===== src/rtl/cp_pkg.sv =====
// Shared types and defaults for the instruction-fetch front end.
// Latency: n/a (declarations only).
// Backpressure: n/a.
package cp_pkg;

  localparam int              CP_XLEN     = 32;
  localparam logic [31:0]     CP_RESET_PC = 32'h0000_0000;
  localparam int              CP_INSTR_W  = 32;

  // One fetched instruction as handed to decode.
  typedef struct packed {
    logic [CP_XLEN-1:0]    pc;
    logic [CP_INSTR_W-1:0] instr;
  } fetch_pkt_t;

endpackage


===== src/rtl/cp_fifo.sv =====
// Synchronous FIFO with push/pop/flush and occupancy count.
// Latency: pushed word visible at pop_data the cycle after the push.
// Backpressure: push ignored when full unless a pop happens the same cycle; flush wins over push/pop.
// Ports: clk, rst (async active-high), push/push_data, pop/pop_data, flush, count, full, empty.
module cp_fifo #(
  parameter int WIDTH = 8,
  parameter int DEPTH = 4
) (
  input  logic                       clk,
  input  logic                       rst,
  input  logic                       push,
  input  logic [WIDTH-1:0]           push_data,
  input  logic                       pop,
  input  logic                       flush,
  output logic [WIDTH-1:0]           pop_data,
  output logic [$clog2(DEPTH+1)-1:0] count,
  output logic                       full,
  output logic                       empty
);

  localparam int             AW       = (DEPTH > 1) ? $clog2(DEPTH) : 1;
  localparam int             CW       = $clog2(DEPTH+1);
  localparam logic [AW-1:0]  LAST     = AW'(DEPTH-1);
  localparam logic [CW-1:0]  FULL_CNT = CW'(DEPTH);

  logic [WIDTH-1:0] mem [DEPTH];
  logic [AW-1:0]    wr_ptr;
  logic [AW-1:0]    rd_ptr;
  logic             do_push;
  logic             do_pop;

  assign empty    = (count == '0);
  assign full     = (count == FULL_CNT);
  assign do_pop   = pop & ~empty;
  // A pop in the same cycle frees the slot, so a full FIFO may still accept.
  assign do_push  = push & (~full | do_pop);
  assign pop_data = mem[rd_ptr];

  always_ff @(posedge clk or posedge rst) begin
    if (rst) begin
      wr_ptr <= '0;
      rd_ptr <= '0;
      count  <= '0;
    end else if (flush) begin
      wr_ptr <= '0;
      rd_ptr <= '0;
      count  <= '0;
    end else begin
      if (do_push) wr_ptr <= (wr_ptr == LAST) ? '0 : wr_ptr + AW'(1);
      if (do_pop)  rd_ptr <= (rd_ptr == LAST) ? '0 : rd_ptr + AW'(1);
      count <= count + CW'(do_push) - CW'(do_pop);
    end
  end

  always_ff @(posedge clk) begin
    if (do_push && !flush) mem[wr_ptr] <= push_data;
  end

endmodule


===== src/rtl/cp_if_fetch_unit.sv =====
// Instruction fetch front end: PC, pipelined in-order fetch requests, fetch queue to decode, redirects.
// Latency: response at cycle N appears on the decode port at N+1.
// Backpressure: credit rule (queue + in-flight <= FQ_DEPTH) means responses are never stalled;
//   decode backpressure only throttles new requests.
// Ports: clk, rst; instr_req_o/gnt_i/addr_o request port; instr_rvalid_i/rdata_i response;
//   redirect_i/redirect_pc_i; instr_valid_id_o/ready_id_i/data_id_o/pc_id_o decode stream.
module cp_if_fetch_unit
  import cp_pkg::*;
#(
  parameter int              XLEN      = CP_XLEN,
  parameter logic [XLEN-1:0] RESET_PC  = XLEN'(CP_RESET_PC),
  parameter int              FQ_DEPTH  = 4,
  parameter int              MAX_OUTST = 2
) (
  input  logic            clk,
  input  logic            rst,
  output logic            instr_req_o,
  input  logic            instr_gnt_i,
  output logic [XLEN-1:0] instr_addr_o,
  input  logic            instr_rvalid_i,
  input  logic [31:0]     instr_rdata_i,
  input  logic            redirect_i,
  input  logic [XLEN-1:0] redirect_pc_i,
  output logic            instr_valid_id_o,
  input  logic            instr_ready_id_i,
  output logic [31:0]     instr_data_id_o,
  output logic [XLEN-1:0] instr_pc_id_o
);

  localparam int            CW        = $clog2(MAX_OUTST+1);
  localparam int            QW        = $clog2(FQ_DEPTH+1);
  localparam int            PW        = XLEN + 32;
  localparam logic [CW-1:0] OUTST_MAX = CW'(MAX_OUTST);

  logic [XLEN-1:0] pc;
  logic [CW-1:0]   outst;     // requests granted but not yet answered
  logic [CW-1:0]   drop;      // answers still owed to a squashed fetch stream
  logic            issue;
  logic            keep;
  logic            id_pop;
  logic [PW-1:0]   q_head;
  logic [QW-1:0]   q_count;
  logic            q_full;
  logic            q_empty;
  logic [XLEN-1:0] tag_head;
  logic [CW-1:0]   tag_count;
  logic            tag_full;
  logic            tag_empty;

  // Only request when the answer is guaranteed a queue slot.
  assign instr_req_o  = !rst && !redirect_i && (outst < OUTST_MAX) &&
                        ((int'(q_count) + int'(outst)) < FQ_DEPTH);
  assign instr_addr_o = pc;
  assign issue        = instr_req_o & instr_gnt_i;

  // A response arriving in a redirect cycle belongs to the old stream.
  assign keep   = instr_rvalid_i && (drop == '0) && !redirect_i;
  assign id_pop = instr_valid_id_o && instr_ready_id_i && !redirect_i;

  assign instr_valid_id_o = !q_empty;
  assign instr_pc_id_o    = q_empty ? '0 : q_head[PW-1:32];
  assign instr_data_id_o  = q_empty ? '0 : q_head[31:0];

  always_ff @(posedge clk or posedge rst) begin
    if (rst) begin
      pc    <= RESET_PC;
      outst <= '0;
      drop  <= '0;
    end else if (redirect_i) begin
      pc    <= {redirect_pc_i[XLEN-1:2], 2'b00};
      // Everything still in flight after this cycle is stale.
      outst <= outst - CW'(instr_rvalid_i);
      drop  <= outst - CW'(instr_rvalid_i);
    end else begin
      if (issue) pc <= pc + XLEN'(4);
      outst <= outst + CW'(issue) - CW'(instr_rvalid_i);
      if (instr_rvalid_i && (drop != '0)) drop <= drop - CW'(1);
    end
  end

  cp_fifo #(.WIDTH(PW), .DEPTH(FQ_DEPTH)) u_fetch_q (
    .clk       (clk),
    .rst       (rst),
    .push      (keep),
    .push_data ({tag_head, instr_rdata_i}),
    .pop       (id_pop),
    .flush     (redirect_i),
    .pop_data  (q_head),
    .count     (q_count),
    .full      (q_full),
    .empty     (q_empty)
  );

  // PC of each in-flight request, so responses can be labelled in order.
  // Never flushed: squashed responses still arrive and must pop their tag.
  cp_fifo #(.WIDTH(XLEN), .DEPTH(MAX_OUTST)) u_tag_q (
    .clk       (clk),
    .rst       (rst),
    .push      (issue),
    .push_data (pc),
    .pop       (instr_rvalid_i),
    .flush     (1'b0),
    .pop_data  (tag_head),
    .count     (tag_count),
    .full      (tag_full),
    .empty     (tag_empty)
  );

  a_rvalid_needs_outst: assert property (@(posedge clk) disable iff (rst)
    instr_rvalid_i |-> (outst != '0) && !tag_empty);
  a_tag_tracks_outst: assert property (@(posedge clk) disable iff (rst)
    tag_count == outst);
  a_no_tag_overflow: assert property (@(posedge clk) disable iff (rst)
    issue |-> !tag_full);
  a_no_queue_overflow: assert property (@(posedge clk) disable iff (rst)
    keep |-> (!q_full || id_pop));

endmodule


===== config.mk =====
export PLATFORM = asap7
export DESIGN_NAME = cp_if_fetch_unit
export DESIGN_NICKNAME = d
export VERILOG_FILES = /design/src/rtl/cp_pkg.sv /design/src/rtl/cp_fifo.sv /design/src/rtl/cp_if_fetch_unit.sv
export SDC_FILE = /design/constraint.sdc
export NUM_CORES = 1
export LEC_CHECK = 0
export BUFFER_PORTS_ARGS = -buffer_cell BUFx2_ASAP7_75t_R
export CAP_MARGIN = 20
export CORE_UTILIZATION = 65
export CORNER = BC
export DETAILED_ROUTE_END_ITERATION = 16
export PLACE_DENSITY = 0.95
export REMOVE_ABC_BUFFERS = 1
export SYNTH_ARGS = -nofsm -noshare
export SYNTH_HDL_FRONTEND = slang
export SYNTH_HIERARCHICAL = 1
export SYNTH_MINIMUM_KEEP_SIZE = 0
export SYNTH_SLANG_ARGS = --single-unit

===== constraint.sdc =====
# times in ps, capacitances in fF
create_clock -name clk -period 830 [get_ports clk]
set_input_delay 83 -clock clk [delete_from_list [all_inputs] [get_ports clk]]
set_output_delay 83 -clock clk [all_outputs]
set_load 0.5 [all_outputs]

# Yosys cells after proc, flatten, opt, wreduce, memory -nomap -nowiden
# Memory sizes are Yosys's and may differ from the RTL's.
# Index checks and enable logic that the tools add are counted.
# op_classes
add_sub_neg	14
n_lt_le_gt_ge	2
eq_ne	4
muxes	20
bitwise_logic	11
n_reduce_logical	20
# op_table
cell	count
32-bit 2-to-1 mux	4
32-bit by 3-bit adder with 32-bit output (second input constant)	1
2-bit 2-to-1 mux	9
2-bit nonzero test	5
1-bit logical AND	9
2-bit equality test (second input constant)	3
1-bit 2-to-1 mux	6
2-bit by 1-bit subtractor with 2-bit output	3
1-bit bitwise AND	5
2-bit by 1-bit adder with 2-bit output	2
2-bit by 1-bit adder with 2-bit output (second input constant)	2
3-bit by 2-bit adder with 4-bit output	1
2-bit zero test	2
4-bit by 3-bit < comparator with 1-bit output (second input constant)	1
1-bit inverter	4
3-bit by 1-bit adder with 3-bit output	1
3-bit equality test (second input constant)	1
1-bit zero test	3
3-bit zero test	1
3-bit 2-to-1 mux	1
3-bit by 1-bit subtractor with 3-bit output	1
1-bit adder (second input constant)	2
2-bit < comparator (second input constant)	1
1-bit bitwise OR	2
2-bit by 1-bit subtractor with 2-bit output (second input constant)	1
# word_totals
regBits	47
ram_bits	320
output_inout_bits	98
word_cells	82
memories	2
# memory_table
memory	depth	width	rd	rd_clocked_by_memory_dff	write_ports	line_no	rtl
u_fetch_q.mem	4	64	1	0	1	cp_fifo.sv:26	logic [WIDTH-1:0] mem [DEPTH];
u_tag_q.mem	2	32	1	0	1	cp_fifo.sv:26	

# Logic depth before layout (Yosys ltp)
# Gate-level depths: netlist of the first run.
# depth
depth_word	10
mapped_depth	12
mapped_depth_nobuf	9

# By module
# Netlist of the first run, hierarchy kept.
# modules_own_cells
module	instances	cells_per_inst	area_per_inst_um2	seq_area_each_um2
cp_fifo (u_fetch_q)	1	1558	190.342	77.303
cp_fifo (u_tag_q)	1	378	46.816	20.179
cp_if_fetch_unit	1	325	38.214	12.889

# Worst setup path before layout of the first run
# OpenSTA, ideal clock, no wires.
# synth_timing
kind	input to register
from	input rst
to	memory u_tag_q/mem[1][10] (netlist name)
setup_time_ps	15.0
arrival_ps	295.8
t_required_ps	815.0
path_slack_ps	519.2
stages	10
cell_sequence	OR4x1 OR3x1 BUFx2 INVx1 BUFx2 INVx2 OR3x2 NOR2x2 BUFx6f OA21x2
# synth_between
elab_chain_cells	8
# synth_lines
element	line_no	rtl
start, declared	cp_if_fetch_unit.sv:16	input logic rst,
1-bit zero test (no source line)	--	
1-bit logical AND (3 in a row)	cp_if_fetch_unit.sv:51	assign instr_req_o = !rst && !redirect_i && (outst < OUTST_MAX) &&
1-bit bitwise AND	cp_if_fetch_unit.sv:54	assign issue = instr_req_o & instr_gnt_i;
via issue	cp_if_fetch_unit.sv:38	logic issue;
1-bit bitwise AND	cp_fifo.sv:36	assign do_push = push & (~full | do_pop);
1-bit 2-to-1 mux	cp_fifo.sv:56	if (do_push && !flush) mem[wr_ptr] <= push_data;
1-bit 2-to-1 mux (implied by the code)	cp_fifo.sv:56	
end, declared	cp_fifo.sv:26	
# The timed path passes the listed nets, and every way through them passes these cells.

# Final worst setup path of the first run
# layout_timing
from	input redirect_i
to	memory u_tag_q/mem[1][27] (netlist name)
# layout_between
elab_chain_cells	8
# layout_lines
element	line_no	rtl
start, declared	cp_if_fetch_unit.sv:22	input logic redirect_i,
1-bit zero test	cp_if_fetch_unit.sv:51	
1-bit logical AND (3 in a row)	cp_if_fetch_unit.sv:51	
1-bit bitwise AND	cp_if_fetch_unit.sv:54	
1-bit bitwise AND	cp_fifo.sv:36	
1-bit 2-to-1 mux	cp_fifo.sv:56	
1-bit 2-to-1 mux (implied by the code)	cp_fifo.sv:56	
# Every way passes these cells.

==> results by group, run 1 <==
Drt
  – Drt via density: between 8 and 9
  – Drc violations: 0
  – Total vias in the final route: approximately 20000
  – Wire per inst: ~2.4 µm
  – Detailed Route WL: ~5.9 mm
  – TritonRoute pass-1 iters: 4
  – DR iter-0 viols: 637
  – Post-route ant nets: 0

Global routing
  – Vias in the first global route: 18700
  – Largest net degree at the start of global routing: ~180
  – First-pass GRT wire length: about 9.2 mm
  – GRT overflow: 0
  – GRT Total Usage: between 10% and 20%

Worst setup path
  – WS Path Type: in -> reg
  – CP bufs+invs: 3
  – Crit path DAT: around 580 ps
  – Crit path required time: 893 ps
  – CP top delay family: simple AND/OR/NAND/NOR gates
  – Max stage delay cell, worst path: INVx1
  – Worst path cell trace: BUFx2 > OR4x1 > OR3x1 > INVx1 > INVx2 > OR3x2 > NOR2x2 > OA21x2
  – Worst Path Max Fanout: 46
  – Worst setup EP type: register
  – Max incr delay on CP: around 130 ps
  – Critical Path Start Type: input pin

Pwr
  – VDD IR-drop max: ~2.8 mV
  – Pwr/cell area: 7270 nW/µm²
  – Leakage: between 0.15 and 0.2 µW

Placed design
  – Port bufs: about 160
  – Post-detail-place hpwl: 3.45 mm
  – Placed instance count: about 2400
  – GPL Wtd Cong: ~0.57
  – DP Worst Slack: between 200 and 300 ps

Clock tree
  – CTS tree: built
  – Clock Path Buffers: 3
  – Post-CTS Setup Repair Bufs: 0
  – Post-cts sizing count: 0
  – CTS buffer count: 42
  – CTS root buf: BUFx4
  – H-tree levels: 2
  – CTS clk-pin slew, worst paths: between 10 and 15 ps
  – Sink Count: ~370
  – Clock insertion delay at the later pin of the skew report: between 70 and 80 ps
  – Hold buffer count at cts: 0

Synthesis
  – Synth Cell Area: around 280 µm²
  – Synth warn: 34
  – Syn Area/Cell: between 0.1 and 0.15 µm²
  – Mapped Cells: 2259

Timing
  – Fin crit period: ~510 ps
  – Slew Limit Fails: 0
  – Final setup violation count: 0
  – Total negative setup slack: 0 ps
  – Slew HR: between 10% and 20%
  – RSZ-0062 raised after global routing: no
  – Final period utilization: between 60% and 70%
  – Worst Tran Pin Value: roughly 270 ps
  – Final hold vios: 0
  – Clock skew: ~7.0 ps
  – Setup slack after layout: roughly 320 ps
  – Max Freq: about 2.0 GHz

Layout
  – Ant. Diodes: 0
  – Non-filler cells, final: about 2500
  – Fillcell total: about 1900
  – Commonest non-fill, non-tap cell in the layout: INVx1
  – Proportion of layout cells with a drive suffix above 1: between 30% and 40%
  – Total Nets Final: between 2000 and 2500
  – Layout area overhead: 3.82%
  – Most frequent cells in the layout: 373 x INVx1, 320 x DFFHQNx1, 265 x AO21x1

Die
  – Initial Util: 66.2%
  – Row cnt: 75
  – Die span in y: 22.6 µm
  – Die Wd: 22.6 µm
  – Core Area: 416 µm²
  – IO Count: between 150 and 200
  – Full die area: around 510 µm²

Hold path
  – Hold crit path type: in -> async

Outcome
  – Status: finished clean

Flow run
  – Max_cap viols: 0
registers in the layout (all words and copies together), names as in the netlist:
signal	count
u_fetch_q/count	3
u_tag_q/count	2
outst	2
u_tag_q/rd_ptr	1
instr_addr_o	30
drop	2
u_fetch_q/rd_ptr	2
u_fetch_q/mem	256
u_tag_q/mem	64
u_fetch_q/wr_ptr	2
u_tag_q/wr_ptr	1
per-layer routing:
metal  track usage (%)  up-vias  routed length (µm)
M5                2.82        0                 157
M2                31.3    10700                1920
M3                28.7     1892                2970
M6                   0        0                   0
M4                3.50      179                 882
M7                   0        -                   0
M1                   -     7701                   -
final cells by class:
class	count	area (µm²)	area share, %
clock buffer	69	9.67	3.38
inverter	379	16.7	5.85
clock inverter	5	0.379	0.133
tap	150	4.37	1.53
sequential	365	110	38.6
timing repair buffer	178	14.0	4.88
multi-input combinational	1303	128	44.7
tie	55	2.41	0.842
where the power goes:
| part | internal, µW | switching, µW | total (µW) |
|---|---|---|---|
| Sequential | 914 | 80.7 | 995 |
| Clock | 286 | 240 | 525 |
| Combinational | 284 | 272 | 556 |
| Total | 1480 | 592 | 2080 |
worst paths after layout:
path,from,to,slack (ps),cells after the start
setup / recovery,redirect_i,u_tag_q/mem[1][27]$_DFFE_PP_,317,8
hold / removal,rst,u_tag_q/wr_ptr$_DFFE_PP0P_,17,2
setup reg to reg,u_fetch_q/count[1]$_DFF_PP0_,u_tag_q/mem[0][25]$_DFFE_PP_,322,7
hold reg to reg,u_fetch_q/mem[0][30]$_DFFE_PP_,u_fetch_q/mem[0][30]$_DFFE_PP_,45,2
max in group asynchronous,rst,instr_addr_o[18]$_DFFE_PP0P_,720,2
min in group clk,redirect_pc_i[9],instr_addr_o[9]$_DFFE_PP0P_,22,2
per-stage QoR:
| stage | hold WS [ps] | utilization [%] | total power [µW] | instance area, µm² |
|---|---|---|---|---|
| after global placement | 44.4 | 66.2 | 1550 | 275 |
| after floorplan | 43.4 | - | 1480 | 257 |
| after CTS | 13.2 | 68.6 | 2070 | 285 |
| after detailed placement | 44.5 | 66.2 | 1560 | 275 |
| after global routing | 13.3 | 68.8 | 2120 | 286 |
| final | 17.1 | 68.8 | 2080 | 286 |
No activity file was read; power rests on OpenSTA's default activity.
==> run 2, diff against run 1 <==
--- a/config.mk
+++ b/config.mk
@@ -5,12 +5,13 @@
 export SDC_FILE = /design/constraint.sdc
 export NUM_CORES = 1
 export LEC_CHECK = 0
+export ABC_AREA = 1
 export BUFFER_PORTS_ARGS = -buffer_cell BUFx2_ASAP7_75t_R
 export CAP_MARGIN = 20
-export CORE_UTILIZATION = 65
+export CORE_UTILIZATION = 61
 export CORNER = BC
 export DETAILED_ROUTE_END_ITERATION = 16
-export PLACE_DENSITY = 0.95
+export PLACE_DENSITY = 0.91
 export REMOVE_ABC_BUFFERS = 1
 export SYNTH_ARGS = -nofsm -noshare
 export SYNTH_HDL_FRONTEND = slang
==> constraint.sdc (replaced) <==
# times in ps, capacitances in fF
create_clock -name clk -period 500 [get_ports clk]
set_input_delay 50 -clock clk [delete_from_list [all_inputs] [get_ports clk]]
set_output_delay 50 -clock clk [all_outputs]
set_load 0.5 [all_outputs]
==> run 2 against run 1 <==
Net effect:
- sequential power is 100% higher
- cell count is 6.2% higher
- clock skew is 0.39 ps higher
- routed wire length is 0.61% higher
- power is 120% higher
- die area is 13% higher
- cell area is 9.2% higher
- sequential share of layout area is 3.3 points lower
- area after synthesis is 7.8% higher
- flip-flop and latch count stayed put
- critical endpoint is now instr_pc_id_o[22]
- largest power group unchanged
==> results by group, run 2 <==
Outcome
  – Status: finished clean

Worst setup path
  – Critical Path Start Type: register
  – Crit path DAT: 342 ps (-234 ps)
  – Worst setup EP type: primary output
  – Crit path required time: 450 ps (-443 ps)
  – WS Path Type: reg -> out
  – Max stage delay cell, worst path: DFFASRHQNx1
  – Max incr delay on CP: 51 ps (-75 ps)
  – CP bufs+invs: 3 (unchanged)
  – Most used cell, CP: AO21x1
  – Worst path cell trace: INVx3 > BUFx6f > AO21x1 > AO21x1 > NAND2x1 > AND2x2 > BUFx2
  – Worst Path Max Fanout: 68 (+48%)
  – CP top delay family: buffers and inverters

Layout
  – Largest Register: u_fetch_q/mem
  – Commonest non-fill, non-tap cell in the layout: AO21x1
  – Multi-input combinational cell area: 156 µm² (+22%)
  – Ant. Diodes: 0 (unchanged)
  – Total Nets Final: 2555 (+6.7%)
  – Final instance area: 312 µm² (+9.2%)
  – Most frequent cells in the layout: 359 x AO21x1, 320 x DFFHQNx1, 282 x INVx1
  – Proportion of layout cells with a drive suffix above 1: 21.4% (-10 points)
  – Max reg flops: 256 (unchanged)
  – Fillcell total: 2249 (+19%)
  – Register Area: 110 µm² (unchanged)
  – Layout area overhead: 5.25%

Timing
  – Slew HR: 8.67% (-7.5 points)
  – RSZ-0062 raised after global routing: no
  – Clock skew: 7.34 ps (+0.386 ps)
  – Max Freq: 2.55 GHz
  – Fin crit period: about 390 ps
  – Worst Tran Pin Value: 292 ps (+23.9 ps)
  – Final period utilization: 78.3%
  – Slew Limit Fails: 0 (unchanged)
  – Final hold vios: 0 (unchanged)
  – Setup slack after layout: 108 ps (-209 ps)
  – Final setup violation count: 0 (unchanged)

Clock tree
  – Post-CTS Setup Repair Bufs: 0 (unchanged)
  – CTS tree: built
  – CTS root buf: BUFx8
  – Clock insertion delay at the later pin of the skew report: 69 ps (-7 ps)
  – CTS buffer count: 19 (-55%)
  – H-tree levels: 1 (-1)
  – CTS clk-pin slew, worst paths: 16 ps (+3 ps)
  – Clock Path Buffers: 3 (unchanged)
  – Sink Count: 365 (unchanged)

Global routing
  – GRT Total Usage: 12.2% (-1.4 points)
  – First-pass GRT wire length: 9.48 mm (+2.6%)
  – Largest net degree at the start of global routing: 131 (-28%)
  – GRT overflow: 0 (unchanged)
  – Vias in the first global route: 19000 (+1.8%)

Drt
  – Detailed Route WL: 5.97 mm (+0.61%)
  – Total vias in the final route: 20000 (-2.5%)
  – Drt via density: 7.51 (-8.1%)
  – Wire per inst: 2.25 µm (-5.2%)
  – Post-route ant nets: 0 (unchanged)
  – DR iter-0 viols: 282 (-56%)
  – TritonRoute pass-1 iters: 4 (unchanged)
  – Drc violations: 0 (unchanged)

Die
  – Row cnt: 81 (+8.0%)
  – Full die area: 578 µm² (+13%)
  – IO Count: 168 (unchanged)
  – Core Area: 481 µm² (+16%)
  – Die Wd: 24.0 µm (+6.5%)
  – Die span in y: 24.0 µm (+6.5%)
  – Initial Util: 61.7% (-4.5 points)

Pwr
  – VDD IR-drop max: 9.68 mV (+240%)
  – Pwr/cell area: 14800 nW/µm² (+100%)
  – Tot Pwr: 4620 µW (+120%)
  – Leakage: 0.179 µW (-1.1%)

Synthesis
  – Mapped Cells: 2362 (+4.6%)
  – Synth Cell Area: 297 µm² (+7.8%)
  – Syn Area/Cell: 0.126 µm² (+3.1%)
  – Synth warn: 34 (unchanged)

Placed design
  – Post-Place Cell Area: 302 µm² (+9.9%)
  – Post-detail-place hpwl: 3.76 mm (+8.9%)
  – Port bufs: 163 (unchanged)
  – DP Worst Slack: 155 ps (-106 ps)
  – GPL Wtd Cong: 0.590 (+3.3%)

Flow run
  – Max_cap viols: 0 (unchanged)

Hold path
  – Hold crit path type: in -> reg
-- run 2: through the flow --
stage / utilization (%) / hold WS (ps) / instances / TNS [ps]
2_1_floorplan: - / 41.6 / 2240 / -290126
3_3_place_gp: 62.8 / 42.3 / 2589 / 0
3_5_place_dp: 62.9 / 42.7 / 2590 / 0
4_1_cts: 64.9 / 0.0345 / 2657 / 0
5_1_grt: 64.9 / 0.214 / 2658 / 0
6_report: 64.9 / 1.92 / 2658 / 0
-- run 2: repair_timing --
action | CTS | global route
endpoints found under the hold margin | 78 | 1
hold buffers | 34 | 1
resized for setup | 0 | 0
-- run 2: final timing paths --
path / startpoint / to / slack [ps] / cells after the start
worst max-delay path: u_fetch_q/rd_ptr[0]$_DFFE_PP0P_ / instr_pc_id_o[22] / 108 / 7
worst min-delay path: instr_rdata_i[7] / u_fetch_q/mem[0][7]$_DFFE_PP_ / 2 / 3
worst max register to register: u_fetch_q/count[2]$_DFF_PP0_ / u_tag_q/mem[0][2]$_DFFE_PP_ / 155 / 10
worst min register to register: u_fetch_q/mem[0][2]$_DFFE_PP_ / u_fetch_q/mem[0][2]$_DFFE_PP_ / 43 / 2
max in group asynchronous: rst / instr_addr_o[30]$_DFFE_PP0P_ / 401 / 3
min in group asynchronous: rst / u_fetch_q/count[2]$_DFF_PP0_ / 12 / 3
-- run 2: layout make-up --
type                    instances  area share [%]
multi-input cells            1530            50.1
flip-flops and latches        365            35.4
repair buffers                223            5.73
inverters                     290            4.13
clock buffers                  28            2.21
well taps                     162            1.51
tie cells                      55           0.771
clock inverters                 5           0.145
-- run 2: per-layer routing --
metal / wire, µm / vias up / share of wire (%) / GRT usage (%)
M1: - / 7736 / - / -
M2: 2110 / 10800 / 35 / 27.8
M3: 3090 / 1276 / 52 / 27.0
M4: 648 / 136 / 11 / 2.47
M5: 130 / 0 / 2.2 / 1.69
M6: 0 / 0 / 0 / 0
M7: 0 / - / 0 / 0
-- run 2: worst register-to-register path, stage delays in order (launching register included) --
cell	delay [ps]
DFFASRHQNx1	56
INVx2	18
NOR2x1	21
NAND3x2	14
NOR3x1	13
INVx1	13
AOI21x1	32
NAND3x2	10
BUFx3	36
NAND2x1	102
OA21x2	20
-- run 2: report_power, final --
| group | total, µW | internal, µW | switching (µW) |
|---|---|---|---|
| logic | 1810 | 862 | 948 |
| clock network | 773 | 388 | 385 |
| registers | 2030 | 1770 | 263 |
==> run 3, diff against run 2 <==
--- a/config.mk
+++ b/config.mk
@@ -8,10 +8,10 @@
 export ABC_AREA = 1
 export BUFFER_PORTS_ARGS = -buffer_cell BUFx2_ASAP7_75t_R
 export CAP_MARGIN = 20
-export CORE_UTILIZATION = 61
+export CORE_UTILIZATION = 55
 export CORNER = BC
 export DETAILED_ROUTE_END_ITERATION = 16
-export PLACE_DENSITY = 0.91
+export PLACE_DENSITY = 0.88
 export REMOVE_ABC_BUFFERS = 1
 export SYNTH_ARGS = -nofsm -noshare
 export SYNTH_HDL_FRONTEND = slang
==> constraint.sdc (replaced) <==
# times in ps, capacitances in fF
create_clock -name clk -period 350 [get_ports clk]
set_input_delay 35 -clock clk [delete_from_list [all_inputs] [get_ports clk]]
set_output_delay 35 -clock clk [all_outputs]
set_load 0.5 [all_outputs]
==> run 3 against run 2 <==
Net effect:
- flip-flop and latch count stayed put
- worst hold slack improved by 1.7 ps
- sequential share of layout area fell by 1.0 points
- via count grew 2.8%
- cell area grew 2.9%
- global-route usage fell by 0.77 points
- critical endpoint is now instr_pc_id_o[18]
==> results by group, run 3 (synthesis results as in run 2) <==
Worst setup path
  – Worst r2r src: u_fetch_q/count[0]$_DFF_PP0_
  – Crit path DAT: 307 ps (-34 ps)
  – WS Path Type: reg -> out
  – FF-to-FF path depth: 10 (unchanged)
  – Worst setup EP type: primary output
  – Worst Path Max Fanout: 130 (+91%)
  – Crit path required time: 315 ps (-135 ps)
  – Critical Path Start Type: register
  – Critical R2R Capture: u_fetch_q/mem[2][13]$_DFFE_PP_
  – Worst reg-to-reg setup slack: 36 ps (-119 ps)

Layout
  – Max reg flops: 256 (unchanged)
  – Util after Layout: 60.4% (-4.5 points)
  – Most frequent cells in the layout: 359 x AO21x1, 320 x DFFHQNx1, 289 x BUFx2
  – Proportion of layout cells with a drive suffix above 1: 24.5% (+3.1 points)
  – Non-filler cells, final: 2770 (+4.2%)
  – Layout area overhead: 8.35%
  – Fillcell total: 2482 (+10%)
  – Ant. Diodes: 0 (unchanged)
  – Largest Register: u_fetch_q/mem
  – Commonest non-fill, non-tap cell in the layout: AO21x1
  – Total Nets Final: 2657 (+4.0%)

Hold path
  – Hold path endpoint: instr_addr_o[3]$_DFFE_PP0P_
  – Worst hold start: redirect_pc_i[3]
  – Worst Hold Depth: 5 (+2)
  – Hold crit path type: in -> reg

Timing
  – Final setup violation count: 0 (unchanged)
  – Worst Tran Pin Value: 291 ps (-1.26 ps)
  – Clock skew: 7.22 ps (-0.124 ps)
  – Fin crit period: about 340 ps
  – RSZ-0062 raised after global routing: no
  – Slew HR: 9.07% (+0.39 points)
  – Slew Limit Fails: 0 (unchanged)
  – Max Freq: around 2.9 GHz
  – Final hold vios: 0 (unchanged)
  – Final period utilization: 97.8%
  – Setup slack after layout: 7.84 ps (-101 ps)

Drt
  – Drc violations: 0 (unchanged)
  – Post-route ant nets: 0 (unchanged)
  – Wire per inst: 2.21 µm (-1.8%)
  – Wire length on M2: 2.16 mm (+2.4%)
  – TritonRoute pass-1 iters: 4 (unchanged)
  – Detailed Route WL: 6.11 mm (+2.3%)
  – DR WL M3: 3.17 mm (+2.8%)
  – DR iter-0 viols: 334 (+18%)
  – Total vias in the final route: 20500 (+2.8%)
  – Drt via density: 7.41 (-1.3%)
  – Routed wl M4: 661 µm (+2.0%)

Clock tree
  – CTS tree: built
  – Sink Count: 365 (unchanged)
  – CTS root buf: BUFx8
  – Clock Path Buffers: 3 (unchanged)
  – H-tree levels: 1 (unchanged)
  – Post-CTS Setup Repair Bufs: 0 (unchanged)
  – CTS clk-pin slew, worst paths: 14 ps (about the same)
  – Clock insertion delay at the later pin of the skew report: 70 ps (about the same)
  – CTS buffer count: 20 (+1)

Placed design
  – Post-detail-place hpwl: 3.94 mm (+4.8%)
  – GPL Wtd Cong: 0.572 (-3.1%)
  – DP Worst Slack: 57.2 ps (-97.4 ps)
  – Placed instance count: 2613 (+0.89%)
  – Port bufs: 163 (unchanged)

Global routing
  – Vias in the first global route: 19400 (+1.9%)
  – First-pass GRT wire length: 9.72 mm (+2.4%)
  – Largest net degree at the start of global routing: 131 (unchanged)
  – GRT overflow: 0 (unchanged)
  – GRT Total Usage: 11.4% (-0.77 points)

Pwr
  – VDD IR-drop max: 6.80 mV (-30%)
  – Leakage: 0.186 µW (+4.0%)
  – Pwr/cell area: 21000 nW/µm² (+42%)

Die
  – Die span in y: 25.2 µm (+4.9%)
  – IO Count: 168 (unchanged)
  – Die Wd: 25.2 µm (+4.9%)
  – Row cnt: 85 (+4.9%)
  – Initial Util: 55.8% (-5.9 points)
  – Core Area: 532 µm² (+11%)
  – Full die area: 636 µm² (+10%)

Outcome
  – Status: finished clean

Flow run
  – Max_cap viols: 0 (unchanged)
run 3: cell count changes in the layout (fill, tap and decap cells not counted), sizes merged:
cell / previous run / this run
BUF: 251 / 355
CKINVDC: 0 / 1
INV: 295 / 294
run 3: cell type report:
cell class              count  area [µm²]  share of cell area (%)
inverters                 290        12.9                    4.01
clock buffers              31        7.77                    2.42
clock inverters             5       0.612                   0.191
flip-flops and latches    365         110                    34.4
repair buffers            324        25.8                    8.03
well taps                 170        4.96                    1.54
multi-input cells        1530         156                    48.7
tie cells                  55        2.41                   0.749
run 3: critical path, cell delays in order (launching register included):
cell	delay (ps)
DFFASRHQNx1	51
BUFx6f	39
AO21x1	35
AO21x1	17
NAND2x1	14
AND2x2	18
BUFx2	13
run 3: power by group:
group / internal [µW] / switching [µW] / total [µW] / leakage [µW]
clock: 624 / 563 / 1190 / 0.00790
sequential: 2530 / 376 / 2910 / 0.0525
combinational: 1250 / 1380 / 2640 / 0.126
run 3: what timing repair did:
action,4_1_cts,5_1_grt
setup endpoints to repair,0,2
hold buffers,119,2
hold endpoints to repair,168,2
resized for setup,0,1
run 3: layer usage:
metal | GRT usage [%] | up-vias | share of wire (%)
M2 | 26.1 | 11100 | 35
M4 | 2.18 | 145 | 11
M3 | 25.1 | 1288 | 52
M7 | 0 | - | 0
M6 | 0 | 0 | 0
M5 | 1.55 | 0 | 1.9
M1 | - | 7944 | -
run 3: how the worst max path moves through the flow:
stage	from	endpoint	slack [ps]
3_5_place_dp	u_fetch_q/count[0]$_DFF_PP0_	u_fetch_q/mem[2][1]$_DFFE_PP_	57
2_1_floorplan	u_fetch_q/wr_ptr[1]$_DFFE_PP0P_	u_fetch_q/mem[2][0]$_DFFE_PP_	-1704
4_1_cts	u_fetch_q/count[0]$_DFF_PP0_	instr_data_id_o[26]	22
5_1_grt	u_fetch_q/rd_ptr[0]$_DFFE_PP0P_	instr_pc_id_o[29]	4
3_3_place_gp	u_fetch_q/count[0]$_DFF_PP0_	u_fetch_q/mem[2][1]$_DFFE_PP_	60
6_report	u_fetch_q/rd_ptr[0]$_DFFE_PP0P_	instr_pc_id_o[18]	8
run 3: per-stage QoR:
| step | power, µW | cell area [µm²] | TNS (ps) | hold WS (ps) |
|---|---|---|---|---|
| floorplan | 5160 | 282 | -338097 | 30.3 |
| global placement | 5490 | 304 | 0 | 42.4 |
| detailed placement | 5550 | 304 | 0 | 42.6 |
| CTS | 6730 | 321 | 0 | 0.0642 |
| global route | 6920 | 321 | 0 | 0.969 |
| finish | 6730 | 321 | 0 | 3.65 |
